<file path="src/rtl/switch_debounce_pkg.sv">
// switch_debounce_pkg: shared state encoding, default timing and counter sizing
package switch_debounce_pkg;
  typedef enum logic [2:0] {
    RELEASED,
    DEB_PRESS,
    HELD_DELAY,
    HELD_REPEAT,
    DEB_RELEASE
  } deb_state_t;
  localparam int DEF_N_SW = 4;
  localparam int DEF_DEB_CYCLES = 1_000_000;
  localparam int DEF_REP_EN = 1;
  localparam int DEF_REP_DELAY = 25_000_000;
  localparam int DEF_REP_PERIOD = 5_000_000;
  function automatic int cnt_width(input int deb, input int dly, input int per);
    int m;
    m = (deb > dly) ? deb : dly;
    m = (m > per) ? m : per;
    return $clog2(m + 1);
  endfunction
endpackage

</file>
<file path="src/rtl/switch_debounce_ch.sv">
// switch_debounce_ch: one channel of synchroniser, debounce FSM and press/release/repeat pulses
module switch_debounce_ch
  import switch_debounce_pkg::*;
#(
  parameter int DEB_CYCLES = DEF_DEB_CYCLES,
  parameter int REP_EN     = DEF_REP_EN,
  parameter int REP_DELAY  = DEF_REP_DELAY,
  parameter int REP_PERIOD = DEF_REP_PERIOD
) (
  input  logic clk,
  input  logic rst,
  input  logic sw_in,
  output logic sw_level,
  output logic sw_press,
  output logic sw_release
);
  localparam int CW = cnt_width(DEB_CYCLES, REP_DELAY, REP_PERIOD);
  localparam logic [CW-1:0] DEB_T = CW'(DEB_CYCLES - 1);
  localparam logic [CW-1:0] DLY_T = CW'(REP_DELAY - 1);
  localparam logic [CW-1:0] PER_T = CW'(REP_PERIOD - 1);
  logic s1, s;
  deb_state_t state;
  logic [CW-1:0] cnt, cnt_inc;
  assign cnt_inc = (&cnt) ? cnt : cnt + 1'b1;
  // two-stage synchroniser for the asynchronous switch level
  always_ff @(posedge clk or negedge rst)
    if (!rst) {s, s1} <= 2'b00;
    else {s, s1} <= {s1, sw_in};
  // debounce FSM with registered level and single-cycle pulses
  always_ff @(posedge clk or negedge rst)
    if (!rst) begin
      state      <= RELEASED;
      cnt        <= '0;
      sw_level   <= 1'b0;
      sw_press   <= 1'b0;
      sw_release <= 1'b0;
    end else begin
      sw_press   <= 1'b0;
      sw_release <= 1'b0;
      cnt        <= cnt_inc;
      case (state)
        RELEASED: begin
          cnt <= '0;
          if (s) state <= DEB_PRESS;
        end
        DEB_PRESS:
          if (!s) state <= RELEASED;
          else if (cnt == DEB_T) begin
            state    <= HELD_DELAY;
            sw_level <= 1'b1;
            sw_press <= 1'b1;
            cnt      <= '0;
          end
        HELD_DELAY:
          if (!s) begin
            state <= DEB_RELEASE;
            cnt   <= '0;
          end else if (REP_EN != 0 && cnt == DLY_T) begin
            state    <= HELD_REPEAT;
            sw_press <= 1'b1;
            cnt      <= '0;
          end
        HELD_REPEAT:
          if (!s) begin
            state <= DEB_RELEASE;
            cnt   <= '0;
          end else if (cnt == PER_T) begin
            sw_press <= 1'b1;
            cnt      <= '0;
          end
        DEB_RELEASE:
          if (s) begin
            state <= HELD_DELAY;
            cnt   <= '0;
          end else if (cnt == DEB_T) begin
            state      <= RELEASED;
            sw_level   <= 1'b0;
            sw_release <= 1'b1;
          end
        default: state <= RELEASED;
      endcase
    end
endmodule

</file>
<file path="src/rtl/switch_debounce.sv">
// switch_debounce: N_SW independent debounced switch channels
module switch_debounce
  import switch_debounce_pkg::*;
#(
  parameter int N_SW       = DEF_N_SW,
  parameter int DEB_CYCLES = DEF_DEB_CYCLES,
  parameter int REP_EN     = DEF_REP_EN,
  parameter int REP_DELAY  = DEF_REP_DELAY,
  parameter int REP_PERIOD = DEF_REP_PERIOD
) (
  input  logic            clk,
  input  logic            rst,
  input  logic [N_SW-1:0] sw_in,
  output logic [N_SW-1:0] sw_level,
  output logic [N_SW-1:0] sw_press,
  output logic [N_SW-1:0] sw_release
);
  for (genvar i = 0; i < N_SW; i++) begin : g_ch
    switch_debounce_ch #(
      .DEB_CYCLES(DEB_CYCLES),
      .REP_EN    (REP_EN),
      .REP_DELAY (REP_DELAY),
      .REP_PERIOD(REP_PERIOD)
    ) u_ch (
      .clk       (clk),
      .rst       (rst),
      .sw_in     (sw_in[i]),
      .sw_level  (sw_level[i]),
      .sw_press  (sw_press[i]),
      .sw_release(sw_release[i])
    );
  end
endmodule

</file>
<file path="config.mk">
export PLATFORM = asap7
export DESIGN_NAME = switch_debounce
export DESIGN_NICKNAME = d
export VERILOG_FILES = /design/src/rtl/switch_debounce_pkg.sv /design/src/rtl/switch_debounce_ch.sv /design/src/rtl/switch_debounce.sv
export SDC_FILE = /design/constraint.sdc
export NUM_CORES = 1
export LEC_CHECK = 0
export BUFFER_PORTS_ARGS = -buffer_cell BUFx2_ASAP7_75t_R
export CAP_MARGIN = 10
export CORE_MARGIN = 1.2
export CORE_UTILIZATION = 42
export CORNER = BC
export CTS_CLUSTER_DIAMETER = 15
export DETAILED_ROUTE_END_ITERATION = 8
export PLACE_DENSITY = 0.59
export SYNTH_ARGS = -nofsm -noshare
export SYNTH_HDL_FRONTEND = slang
export SYNTH_HIERARCHICAL = 1
export SYNTH_MINIMUM_KEEP_SIZE = 0
export SYNTH_SLANG_ARGS = --single-unit
export TNS_END_PERCENT = 10
</file>
<file path="constraint.sdc">
# times in ps, capacitances in fF
create_clock -name clk -period 440 [get_ports clk]
set_clock_uncertainty 15 [all_clocks]
set_input_delay 88 -clock clk [delete_from_list [all_inputs] [get_ports clk]]
set_output_delay 88 -clock clk [all_outputs]
set_load 1 [all_outputs]
</file>
==> summary by stage, run 1 <==
Setup path
Counting cells, the worst reg-to-reg path comes to 6. Data arrives at the worst endpoint at 359 ps. The type of the worst setup path is reg2reg. Along the worst path, the maximum fanout reaches 19. The critical path required time is 472 ps.

The sort of element at the start of the critical path is a register. The worst setup path is captured at a register. In this run the critical register-to-register path is captured at g_ch[3].u_ch/cnt[21]. For flop-to-flop paths, the worst setup slack is 113 ps. The critical register-to-register path startpoint is g_ch[3].u_ch/cnt[1].

GRT
The wire length of the first global-routing pass is 3410 um. Across every metal layer, demand over resource in global routing totals 6.90%. Summed over all layers, the global routing overflow is 0. The number of global-route vias before repair is 7205.

Entering global routing, the biggest net connects 54 pins.

Drt
The routed wire length is 2050 um. In this run the remaining antenna-violating nets after routing total 0. In the routed design, unresolved DRC markers number 0.

For this block, the initial DRC count from the detailed router was 206. After detailed routing, the number of vias per cell comes to 7.38. The pre-antenna-repair detailed-routing pass consisted of 4 iterations. The M2 wire length is 873 um. Detailed routing inserted a total of 8011 vias.

The final routed wire length divided by cell count is 1.89 um. After detailed routing, the M3 layer carries 1040 um of wire. The wire length on M4 is 100 um.

Timing
The transition at the pin with the smallest max-transition slack is 160 ps. The tightest hold path in the finished design has a slack of 7.24 ps. The number of hold violations in the final report is 0. The final period demand of the worst path is 327 ps. Setup violations remaining at the end of the flow were counted as 0. In the final timing run, aggregate negative setup slack is 0 ps. Setup repair after global routing left no endpoint under its margin. Headroom to the max-slew limit came out at 50.0%.

The final worst-path cycle share is 74.4%. For this run, the top clock speed supported by timing is 3050 MHz. The number of pins exceeding their max-slew limit in the final report came to 0.

Power and ir drop
The worst-case IR drop observed on VDD is 0.00632 V. Power spread over the standard cell area amounts to 8880 nW/um2. The reported leakage power is 64.8 nW.

Clock network
The hold-fix buffer count after cts is 0. The clock tree buffer depth is 2. The TritonCTS clock tree is built. The total CTS buffers is 17. Clock-pin slew was measured on the worst setup and hold paths at 14 ps. The count of cells resized by post-cts repair is 0. Once the clock tree was built, the setup fixing pass inserted 0 buffers. The buffer cell driving the clock tree root is BUFx4_ASAP7_75t_R. The later-pin clock latency in the skew report is 63 ps. The H-tree generated during clock tree synthesis spans 4 levels. The clock net sink count is 132.

Floorplanning
In this run the count of I/O pins placed on the die edge is 18. In this run the horizontal extent of the chip is 19.2 um. The starting density of the core is 43.0%.

The vertical die dimension is 19.2 um. The row count is 61. The area of the die is 367 um2. The area of the core is 275 um2.

Placed design
The number of buffers inserted by port buffering is 17. Detailed placement finished with a half-perimeter wire length of 1360 um. The routability congestion estimate is 0.546.

Synthesis
The largest total area in the synthesized netlist belongs to DFFASRHQNx1_ASAP7_75t_R. The post-synth design cell area is 118 um2. For this run, the number of Yosys warnings is 36. The mean area per synthesized cell is 0.144 um2. The sequential fraction of the synthesis area is 42.4%. The count of different cell masters after synthesis is 43. The top-area cell type share of the netlist area is 42.4%. In this run, synthesis produced a sequential element count of 132. The number of instances in the synthesized netlist is 821. By instance count, the leading cell after synthesis is DFFASRHQNx1_ASAP7_75t_R.

In the synthesized netlist the dominant register cell turns out to be DFFASRHQNx1_ASAP7_75t_R. After synthesis, the most frequently instantiated cells are DFFASRHQNx1_ASAP7_75t_R (132), INVx1_ASAP7_75t_R (97), OA21x2_ASAP7_75t_R (74). Yosys attributes the largest share of cell area to DFFASRHQNx1_ASAP7_75t_R (42%), OA21x2_ASAP7_75t_R (6.4%), OA211x2_ASAP7_75t_R (4.7%). The fraction of synthesis flops using an asynchronous set or reset pin is 100%.

Final layout
The layout-stage area growth over the synthesis result is 10.2%. The net total in the final layout is 956. The number of antenna diodes in the final layout is 0. Cells with a size suffix above 1 make up 27.3% of the layout.

Job
Max-cap violations in this run came to 0.

Hold path
The path with the worst hold slack has its endpoint at g_ch[3].u_ch/s1. Counting instances, the worst hold path has a depth of 1. The min-delay analysis places its worst path in the category in2reg.

The worst hold path begins at sw_in[3].

Outcome
The flow ran to the end, and the final reports show no timing, DRC or antenna violations.
[cell usage in the layout (no fill, tap or decap), types with 12 or more instances in the layout]
cell type / count
OR5x1_ASAP7_75t_R: 17
NOR2x1_ASAP7_75t_R: 38
OR3x1_ASAP7_75t_R: 51
INVx1_ASAP7_75t_R: 97
OR2x2_ASAP7_75t_R: 12
OR4x1_ASAP7_75t_R: 44
XNOR2x2_ASAP7_75t_R: 28
AND4x1_ASAP7_75t_R: 20
DFFASRHQNx1_ASAP7_75t_R: 132
TIEHIx1_ASAP7_75t_R: 132
OAI21x1_ASAP7_75t_R: 45
BUFx10_ASAP7_75t_R: 16
OA211x2_ASAP7_75t_R: 48
BUFx2_ASAP7_75t_R: 17
NAND2x1_ASAP7_75t_R: 52
OA21x2_ASAP7_75t_R: 74
AO21x1_ASAP7_75t_R: 21
[worst max-delay path, stage by stage, from the launching register on]
cell and delay, ps:
DFFASRHQNx1_ASAP7_75t_R 52, OR5x1_ASAP7_75t_R 49, OR4x1_ASAP7_75t_R 32, OR5x1_ASAP7_75t_R 74
OR5x1_ASAP7_75t_R 44, XOR2x2_ASAP7_75t_R 25, OA21x2_ASAP7_75t_R 15
[through the flow]
stage | worst slack (ps) | utilization [%] | std cells | cell area (um2) | power (mW)
3_5_place_dp | 120 | 45.5 | 1053 | 125 | 0.688
3_3_place_gp | 119 | 45.5 | 1053 | 125 | 0.687
4_1_cts | 116 | 47.4 | 1085 | 130 | 1.16
2_1_floorplan | 158 | - | 949 | 124 | 0.668
5_1_grt | 107 | 47.4 | 1085 | 130 | 1.20
6_report | 113 | 47.4 | 1085 | 130 | 1.16
[sequential cells by signal (all words and copies together) (netlist names)]
register and cells:
g_ch.u_ch/cnt 100, g_ch.u_ch/s 4, g_ch.u_ch/s1 4, g_ch.u_ch/state 12, g_ch.u_ch/sw_level 4, g_ch.u_ch/sw_press 4
g_ch.u_ch/sw_release 4
[kinds of logic after synthesis]
kind of cell	share of synthesized area [%]
buffers and inverters	6.66
XOR/XNOR	5.92
flip-flops	42.4
other	0.148
AO/OA/AOI/OAI	20.6
AND/OR/NAND/NOR	24.3
[routing by layer]
metal	global-route usage [%]	vias to the layer above	share of wire [%]
M7	0	-	0
M6	0	0	0
M5	1.48	0	1.5
M4	1.62	32	4.9
M3	14.1	251	51
M2	16.5	4678	43
M1	-	3050	-
[how the worst max path moves through the flow]
stage | slack [ps] | end | startpoint | cells past startpoint
2_1_floorplan | 158 | g_ch[3].u_ch/cnt[19] | g_ch[3].u_ch/cnt[1] | 8
3_3_place_gp | 119 | g_ch[3].u_ch/cnt[21] | g_ch[3].u_ch/cnt[1] | 6
3_5_place_dp | 120 | g_ch[3].u_ch/cnt[21] | g_ch[3].u_ch/cnt[1] | 6
4_1_cts | 116 | g_ch[3].u_ch/cnt[21] | g_ch[3].u_ch/cnt[1] | 6
5_1_grt | 107 | g_ch[3].u_ch/cnt[21] | g_ch[3].u_ch/cnt[1] | 6
6_report | 113 | g_ch[3].u_ch/cnt[21] | g_ch[3].u_ch/cnt[1] | 6
[where the power goes]
| part | switching (mW) | internal, mW | total [mW] | leakage [nW] |
|---|---|---|---|---|
| Sequential | 0.0442 | 0.315 | 0.360 | 13.4 |
| Combinational | 0.219 | 0.100 | 0.320 | 46.8 |
| Clock | 0.201 | 0.276 | 0.477 | 4.56 |
[layout make-up]
| type | count | area [um2] |
|---|---|---|
| Multi-Input combinational cell | 551 | 60.0 |
| Tap cell | 122 | 3.56 |
| Clock inverter | 10 | 0.846 |
| Timing Repair Buffer | 19 | 1.49 |
| Fill cell | 1472 | 145 |
| Inverter | 97 | 4.24 |
| Clock buffer | 22 | 4.20 |
| Tie cell | 132 | 5.77 |
| Sequential cell | 132 | 50.0 |
(Power assumes the default switching activity.)
==> inputs of run 2 (changes only) <==
--- a/config.mk
+++ b/config.mk
@@ -5,6 +5,7 @@
 export SDC_FILE = /design/constraint.sdc
 export NUM_CORES = 1
 export LEC_CHECK = 0
+export ABC_AREA = 1
 export BUFFER_PORTS_ARGS = -buffer_cell BUFx2_ASAP7_75t_R
 export CAP_MARGIN = 10
 export CORE_MARGIN = 1.2
@@ -12,7 +13,7 @@
 export CORNER = BC
 export CTS_CLUSTER_DIAMETER = 15
 export DETAILED_ROUTE_END_ITERATION = 8
-export PLACE_DENSITY = 0.59
+export PLACE_DENSITY = 0.61
 export SYNTH_ARGS = -nofsm -noshare
 export SYNTH_HDL_FRONTEND = slang
 export SYNTH_HIERARCHICAL = 1
==> constraint.sdc (replaced) <==
# times in ps, capacitances in fF
create_clock -name clk -period 270 [get_ports clk]
set_clock_uncertainty 15 [all_clocks]
set_input_delay 54 -clock clk [delete_from_list [all_inputs] [get_ports clk]]
set_output_delay 54 -clock clk [all_outputs]
set_load 1 [all_outputs]
==> run 2 against run 1 <==
Area after synthesis up 21%. Wire length rose by 11%. Power is 110% higher. Synthesized cell count is 30% higher. Largest power group is now combinational logic.
==> summary by stage, run 2 <==
Setup path
For this design, the slowest cell found on the critical path is DFFASRHQNx1_ASAP7_75t_R. The worst-path maximum fanout came to 12 (-7). The endpoint arrival time on the critical path is 283 ps (-76 ps). The register-to-register setup slack is 19 ps (-93 ps).

The type of the worst setup path is reg2reg. The maximum single-stage delay on the critical path is 60 ps (-14 ps). The buffers plus inverters on the worst setup path is 2 (+2). The critical path required time is 303 ps (-169 ps). Counting stages on the worst path, the most repeated cell is NOR2x2_ASAP7_75t_R. The gate family responsible for the most delay along the worst path is simple AND/OR/NAND/NOR gates. The sort of element at the start of the critical path is a register. STA classifies the critical path endpoint as a register. The signal on the critical path passes through NOR2x2 > NAND2x1 > INVx1 > NAND3x2 > OAI21x1 > NAND2x2 > NOR2x2 > BUFx3 > AOI21x1.

Synthesis
The post-synth design cell area is 143 um2 (+21%). The leading cell type by number of instances after synthesis is NOR2x1_ASAP7_75t_R. The Yosys warning count is 36 (unchanged). The largest total area in the synthesized netlist belongs to DFFASRHQNx1_ASAP7_75t_R.

The number of instances in the synthesized netlist is 1068 (+30%). Ranked by instance count, the synthesized netlist is headed by NOR2x1_ASAP7_75t_R (177), INVx1_ASAP7_75t_R (147), NAND2x1_ASAP7_75t_R (136). The fraction of synthesis flops using an asynchronous set or reset pin was 100% (unchanged). The count of different cell masters after synthesis is 33 (-23%). The sequential fraction of the synthesis area is 34.9% (-7.5 points).

The synthesis-stage register bit count is 132 (unchanged). The mean area per synthesized cell is 0.134 um2 (-6.7%). By area the synthesized netlist is led by DFFASRHQNx1_ASAP7_75t_R (35%), NOR2x1_ASAP7_75t_R (11%), NAND2x1_ASAP7_75t_R (8.3%).

The top-area cell type share of the netlist area came to 34.9% (-7.5 points). The most used flip-flop cell after synthesis is DFFASRHQNx1_ASAP7_75t_R.

Timing
The final worst-path cycle share is 92.8% (+18 points). The worst hold slack came to 5.13 ps (-2.11 ps). The final number of setup-violating endpoints came to 0 (unchanged).

The worst slew margin relative to its limit is 50.5% (+0.48 points). The number of pins exceeding their max-slew limit in the final report came to 0 (unchanged). The final-layout setup total negative slack came to 0 ps (unchanged). The number of hold violations in the final report is 0 (unchanged). The transition at the pin with the smallest max-transition slack was 158 ps (-1.54 ps). The final period demand of the worst path is 251 ps (-76.8 ps). The fmax came to 3990 MHz (+31%). Setup repair after global routing left no endpoint under its margin.

Clock network
The clock tree buffer depth came to 2 (unchanged). The hold-fix buffer count after cts was 13 (+13). Clock tree synthesis selected as its root buffer the cell BUFx4_ASAP7_75t_R.

The post-CTS clock slew at the launch and capture registers of the worst setup and hold paths is 13 ps (about the same). The count of H-tree levels built during CTS was 4 (unchanged). The clock net sink count is 132 (unchanged). The number of post-CTS setup repair buffers is 0 (unchanged). The total CTS buffers is 17 (unchanged). The later-pin clock latency in the skew report came to 63 ps (about the same).

The count of cells resized by post-cts repair is 0 (unchanged). The TritonCTS clock tree is built.

Power and ir drop
The internal power contribution was 1.27 mW (+84%). The relative contribution of the clock network to total power is 31.3% (-9.9 points). The reported leakage power is 79.4 nW (+22%). The fraction of power spent switching nets is 47.2% (+7.0 points). The total net switching power is 1.13 mW (+140%). The register share of total power is 25.0% (-6.1 points).

The total power divided by cell area came to 15100 nW/um2 (+70%). The highest ir drop seen on vdd came to 0.00623 V (-1.5%). The combinational share of power was 43.6% (+16 points).

Floorplanning
The area of the die is 436 um2 (+19%). The boundary pin count was 18 (unchanged). The overall die width is 20.9 um (+8.9%). The row count is 67 (+9.8%). The vertical die dimension is 20.9 um (+8.9%). The area of the core is 333 um2 (+21%). The starting density of the core is 43.0% (+0.058 points).

Outcome
The flow ran to the end, and the final reports show no timing, DRC or antenna violations.

Hold path
The type of the worst min-delay path is in2async.

Drt
The wire length on M4 was 94 um (-6.0%). The M2 wire length came to 1000 um (+15%). The DRC violation total after the first TritonRoute iteration came to 145 (-30%). The overall via count from detail_route is 8707 (+8.7%).

The post-detailed-route DRC marker count came to 0 (unchanged). The routed wire length is 2280 um (+11%). The M3 wirelength from detailed routing is 1140 um (+9.4%). Routed signal wires occupy layers up through M5. The count of TritonRoute iterations in the first routing pass is 4 (unchanged). The number of routed nets with antenna violations is 0 (unchanged). The number of vias per cell after detailed routing is 6.26 (-15%).

The final routed wire length divided by cell count came to 1.64 um (-13%).

Placed design
The post-detailed-placement half-perimeter wirelength came to 1750 um (+29%). The number of buffers inserted by port buffering came to 17 (unchanged). The routability congestion estimate came to 0.564 (+3.4%).

Final layout
The number of antenna repair diodes is 0 (unchanged). The layout cell share with drive strength beyond 1 came to 22.9% (-4.5 points). The number of flip-flops in the largest register was 100 (unchanged). The leading cell type in the layout, fill and taps excluded is NOR2x1_ASAP7_75t_R.

The largest registers in the layout are g_ch.u_ch/cnt: 100 flops, g_ch.u_ch/state: 12 flops. The layout-stage area growth over the synthesis result is 11.4%. Ranked by flip-flop count, first place goes to g_ch.u_ch/cnt. In the layout the commonest cells are NOR2x1_ASAP7_75t_R (177), INVx1_ASAP7_75t_R (147), NAND2x1_ASAP7_75t_R (136).

The net total in the final layout is 1249 (+31%). The final-layout fill cell count is 1763 (+20%).

GRT
The remaining global-route overflow came to 0 (unchanged). The overall global routing resource usage came to 6.68% (-0.22 points). The largest net degree at the start of global routing is 46 (-15%). The number of global-route vias before repair is 8133 (+13%). The wire length of the first global-routing pass was 3820 um (+12%).

Job
The number of maximum-capacitance violations is 0 (unchanged).
run 2: power groups by stage:
stage,sequential (mW),clock (mW),combinational [mW]
after global routing,0.607,0.798,1.10
after detailed placement,0.613,0,1.05
final,0.602,0.753,1.05
after global placement,0.613,0,1.05
after floorplan,0.604,0,0.966
after CTS,0.602,0.769,1.06
run 2: final timing paths:
path,start,end,cells past startpoint
min,rst,g_ch[1].u_ch/cnt[0],2
min reg2reg,g_ch[2].u_ch/s1,g_ch[2].u_ch/s,1
min in group clk,sw_in[1],g_ch[1].u_ch/s1,4
max,g_ch[1].u_ch/cnt[17],g_ch[1].u_ch/cnt[23],9
max reg2reg,g_ch[1].u_ch/cnt[17],g_ch[1].u_ch/cnt[23],9
max in group asynchronous,rst,g_ch[0].u_ch/cnt[21],3
run 2: metrics by stage:
stage / instances / power (mW) / cell area, um2 / setup WS, ps / utilization, %
after detailed placement: 1345 / 1.66 / 153 / 24.0 / 46.0
after global routing: 1390 / 2.51 / 160 / 9.07 / 47.9
after floorplan: 1196 / 1.57 / 149 / 39.7 / -
after CTS: 1390 / 2.43 / 160 / 19.1 / 47.9
after global placement: 1345 / 1.67 / 153 / 24.4 / 46.0
final: 1390 / 2.41 / 160 / 19.4 / 47.9
run 2: metal layers:
| metal | GRT usage [%] | vias up |
|---|---|---|
| M7 | 0 | - |
| M6 | 0 | 0 |
| M5 | 1.58 | 0 |
| M4 | 1.52 | 34 |
| M3 | 13.3 | 204 |
| M2 | 16.2 | 4944 |
| M1 | - | 3525 |
run 2: cell type report:
type	count	area [um2]	share of cell area [%]
Inverter	163	7.71	4.83
Timing Repair Buffer	48	3.95	2.48
Clock inverter	15	2.07	1.30
Multi-Input combinational cell	749	82.8	51.9
Tap cell	134	3.91	2.45
Sequential cell	132	50.0	31.3
Clock buffer	17	3.37	2.11
Tie cell	132	5.77	3.62
run 2: cells by family (layout without fill, tap and decap cells):
family / after synthesis / after routing / share of synthesized area, %
other: 4 / 132 / 0.122
and+or+nand+nor: 550 / 550 / 41.5
DFF: 132 / 132 / 34.9
buffers and inverters: 183 / 243 / 7.17
AOI/OAI and AO/OA: 165 / 165 / 12.5
xor gates and xnor gates: 34 / 34 / 3.83
==> inputs of run 3 (changes only) <==
--- a/config.mk
+++ b/config.mk
@@ -13,7 +13,8 @@
 export CORNER = BC
 export CTS_CLUSTER_DIAMETER = 15
 export DETAILED_ROUTE_END_ITERATION = 8
-export PLACE_DENSITY = 0.61
+export PLACE_DENSITY = 0.58
+export SKIP_CTS_REPAIR_TIMING = 1
 export SYNTH_ARGS = -nofsm -noshare
 export SYNTH_HDL_FRONTEND = slang
 export SYNTH_HIERARCHICAL = 1
==> constraint.sdc (replaced) <==
# times in ps, capacitances in fF
create_clock -name clk -period 285 [get_ports clk]
set_clock_uncertainty 15 [all_clocks]
set_input_delay 57 -clock clk [delete_from_list [all_inputs] [get_ports clk]]
set_output_delay 57 -clock clk [all_outputs]
set_load 1 [all_outputs]
==> run 3 against run 2 <==
Hold slack got worse by 3.7 ps. Fmax fell by 2.8%. Critical path depth fell by 2. Combinational power fell by 9%. Die area did not move. Highest routed layer unchanged. Via count fell by 0.34%. Sequential cell count did not move. Critical endpoint unchanged. First-iteration DRC count fell by 11%. Worst setup slack improved by 7.7 ps.
==> summary by stage, run 3 (synthesized netlist as in run 2, its figures left out) <==
Final layout
The number of antenna repair diodes was 0 (unchanged). In the final layout, the registers with the most flip-flops are g_ch.u_ch/cnt: 100 flops, g_ch.u_ch/state: 12 flops. The number of flip-flops in the largest register is 100 (unchanged).

The post-route cell area is 159 um2 (-0.28%). The top register by number of flip-flops is g_ch.u_ch/cnt. The top cell types in the final layout, fill and taps aside, are NOR2x1_ASAP7_75t_R (177), INVx1_ASAP7_75t_R (147), NAND2x1_ASAP7_75t_R (136).

The utilization of the core after routing is 47.8% (-0.14 points). Leaving out fill and tap cells, the most frequent cell in the layout is NOR2x1_ASAP7_75t_R. The area taken by flip-flops and latches is 50.0 um2 (unchanged). The layout cell share with drive strength beyond 1 is 22.4% (-0.43 points). The net total in the final layout is 1242 (-0.56%). The final-layout fill cell count is 1814 (+2.9%).

The area of the multi-input gates is 82.8 um2 (unchanged). The layout-stage area growth over the synthesis result is 11.1%.

Timing
The number of pins exceeding their max-slew limit in the final report came to 0 (unchanged). The number of hold violations in the final report is 0 (unchanged). The transition at the pin with the smallest max-transition slack was 138 ps (-20.2 ps). The final worst-path cycle share is 90.5% (-2.3 points). The final number of setup-violating endpoints is 0 (unchanged). The final-layout setup total negative slack came to 0 ps (unchanged). The fmax is 3880 MHz (-2.8%). The worst slew margin relative to its limit is 56.8% (+6.3 points). The post-route worst setup slack is 27.1 ps (+7.71 ps). The final period demand of the worst path is 258 ps (+7.29 ps).

Setup repair after global routing left no endpoint under its margin.

Setup path
The critical path goes through NAND3x1 > NOR2x1 > NAND2x1 > OAI21x1 > NAND2x1 > NOR2x2 > AOI21x1. The critical path required time is 316 ps (+14 ps). The endpoint arrival time on the critical path is 289 ps (+6 ps). The cell that appears most often on the critical path is NAND2x1_ASAP7_75t_R. The worst setup path is captured at a register. On the critical path, the stage with the largest delay is an instance of DFFASRHQNx1_ASAP7_75t_R. The worst-path maximum fanout came to 17 (+5). The sort of element at the start of the critical path is a register. The type of the worst setup path is reg2reg. The maximum single-stage delay on the critical path is 72 ps (+12 ps). The kind of cell with the highest combined delay along the critical path is simple AND/OR/NAND/NOR gates. The buffers plus inverters on the worst setup path is 0 (-2).

Drt
The count of TritonRoute iterations in the first routing pass is 3 (-1). The DRC violation total after the first TritonRoute iteration is 129 (-11%). The routed wire length is 2250 um (-1.1%). The overall via count from detail_route came to 8677 (-0.34%). The number of vias per cell after detailed routing is 6.27 (+0.16%). The final routed wire length divided by cell count is 1.63 um (-0.55%).

The post-detailed-route DRC marker count is 0 (unchanged). The number of routed nets with antenna violations is 0 (unchanged).

Clock network
The tree is rooted in a BUFx4_ASAP7_75t_R. The clock net sink count is 132 (unchanged). The total CTS buffers is 17 (unchanged).

The post-CTS clock slew at the launch and capture registers of the worst setup and hold paths was 12 ps (about the same). The count of H-tree levels built during CTS is 4 (unchanged). The clock tree buffer depth is 2 (unchanged). The later-pin clock latency in the skew report is 63 ps (about the same). TritonCTS built the clock tree.

GRT
The largest net degree at the start of global routing was 42 (-8.7%). The remaining global-route overflow is 0 (unchanged). The number of global-route vias before repair is 8173 (+0.49%). The wire length of the first global-routing pass is 3850 um (+0.86%).

The overall global routing resource usage is 6.67% (about the same).

Outcome
The run finished with clean final reports.

Hold path
The type of the worst min-delay path is in2async.

Floorplanning
The area of the core is 333 um2 (unchanged). The starting density of the core was 43.0% (unchanged). The area of the die is 436 um2 (unchanged). The overall die width is 20.9 um (unchanged).

The vertical die dimension is 20.9 um (unchanged). The boundary pin count came to 18 (unchanged). The row count is 67 (unchanged).

Job
The number of maximum-capacitance violations was 0 (unchanged).

Power and ir drop
The highest ir drop seen on vdd came to 0.00670 V (+7.6%). The total power came to 2.25 mW (-6.3%). The total power divided by cell area came to 14200 nW/um2 (-6.1%). The reported leakage power is 78.9 nW (-0.57%).

Placed design
The routability congestion estimate came to 0.565 (about the same). The cell area after placement is 153 um2 (-0.46%). The number of buffers inserted by port buffering is 17 (unchanged). The post-detailed-placement half-perimeter wirelength came to 1730 um (-1.2%). The worst setup slack after placement is 30.2 ps (+6.22 ps).
## run 3: changes by cell type in the layout (fill, tap and decap cells not counted)
| cell | change |
|---|---|
| BUFx2_ASAP7_75t_R | +1 |
| BUFx12_ASAP7_75t_R | +1 |
| INVx3_ASAP7_75t_R | -1 |
| BUFx3_ASAP7_75t_R | -8 |
| INVx5_ASAP7_75t_R | +1 |
| INVx4_ASAP7_75t_R | -1 |
## run 3: stage by stage
stage	hold slack, ps	instances
6_report	1.39	1383
5_1_grt	0.525	1383
4_1_cts	-26.0	1369
3_5_place_dp	16.6	1337
3_3_place_gp	16.5	1337
2_1_floorplan	15.8	1196
## run 3: where the power goes
| part | internal [mW] | switching (mW) | total (mW) |
|---|---|---|---|
| clock network | 0.391 | 0.340 | 0.730 |
| logic | 0.306 | 0.649 | 0.955 |
| registers | 0.496 | 0.0714 | 0.568 |
## run 3: cell type report
type / count / area share (%)
clock buffers: 18 / 2.26
clock inverters: 14 / 1.26
inverters: 163 / 4.85
multi-input cells: 749 / 52.0
flip-flops and latches: 132 / 31.4
well taps: 134 / 2.45
tie cells: 132 / 3.63
repair buffers: 41 / 2.09
## run 3: final timing paths
kind	start	endpoint	slack, ps	cells past startpoint
setup / recovery	g_ch[1].u_ch/cnt[24]	g_ch[1].u_ch/cnt[23]	27	7
hold / removal	rst	g_ch[0].u_ch/cnt[18]	1	2
setup reg to reg	g_ch[1].u_ch/cnt[24]	g_ch[1].u_ch/cnt[23]	27	7
hold reg to reg	g_ch[2].u_ch/s1	g_ch[2].u_ch/s	16	1
max in group asynchronous	rst	g_ch[1].u_ch/cnt[20]	176	3
min in group clk	sw_in[2]	g_ch[2].u_ch/s1	14	4
## run 3: routing by layer
metal / global-route usage [%] / wire (um) / vias to the layer above
M6: 0 / 0 / 0
M4: 1.40 / 88 / 29
M3: 13.4 / 1130 / 207
M5: 1.48 / 32 / 0
M2: 16.3 / 996 / 4929
M7: 0 / 0 / -
M1: - / - / 3512
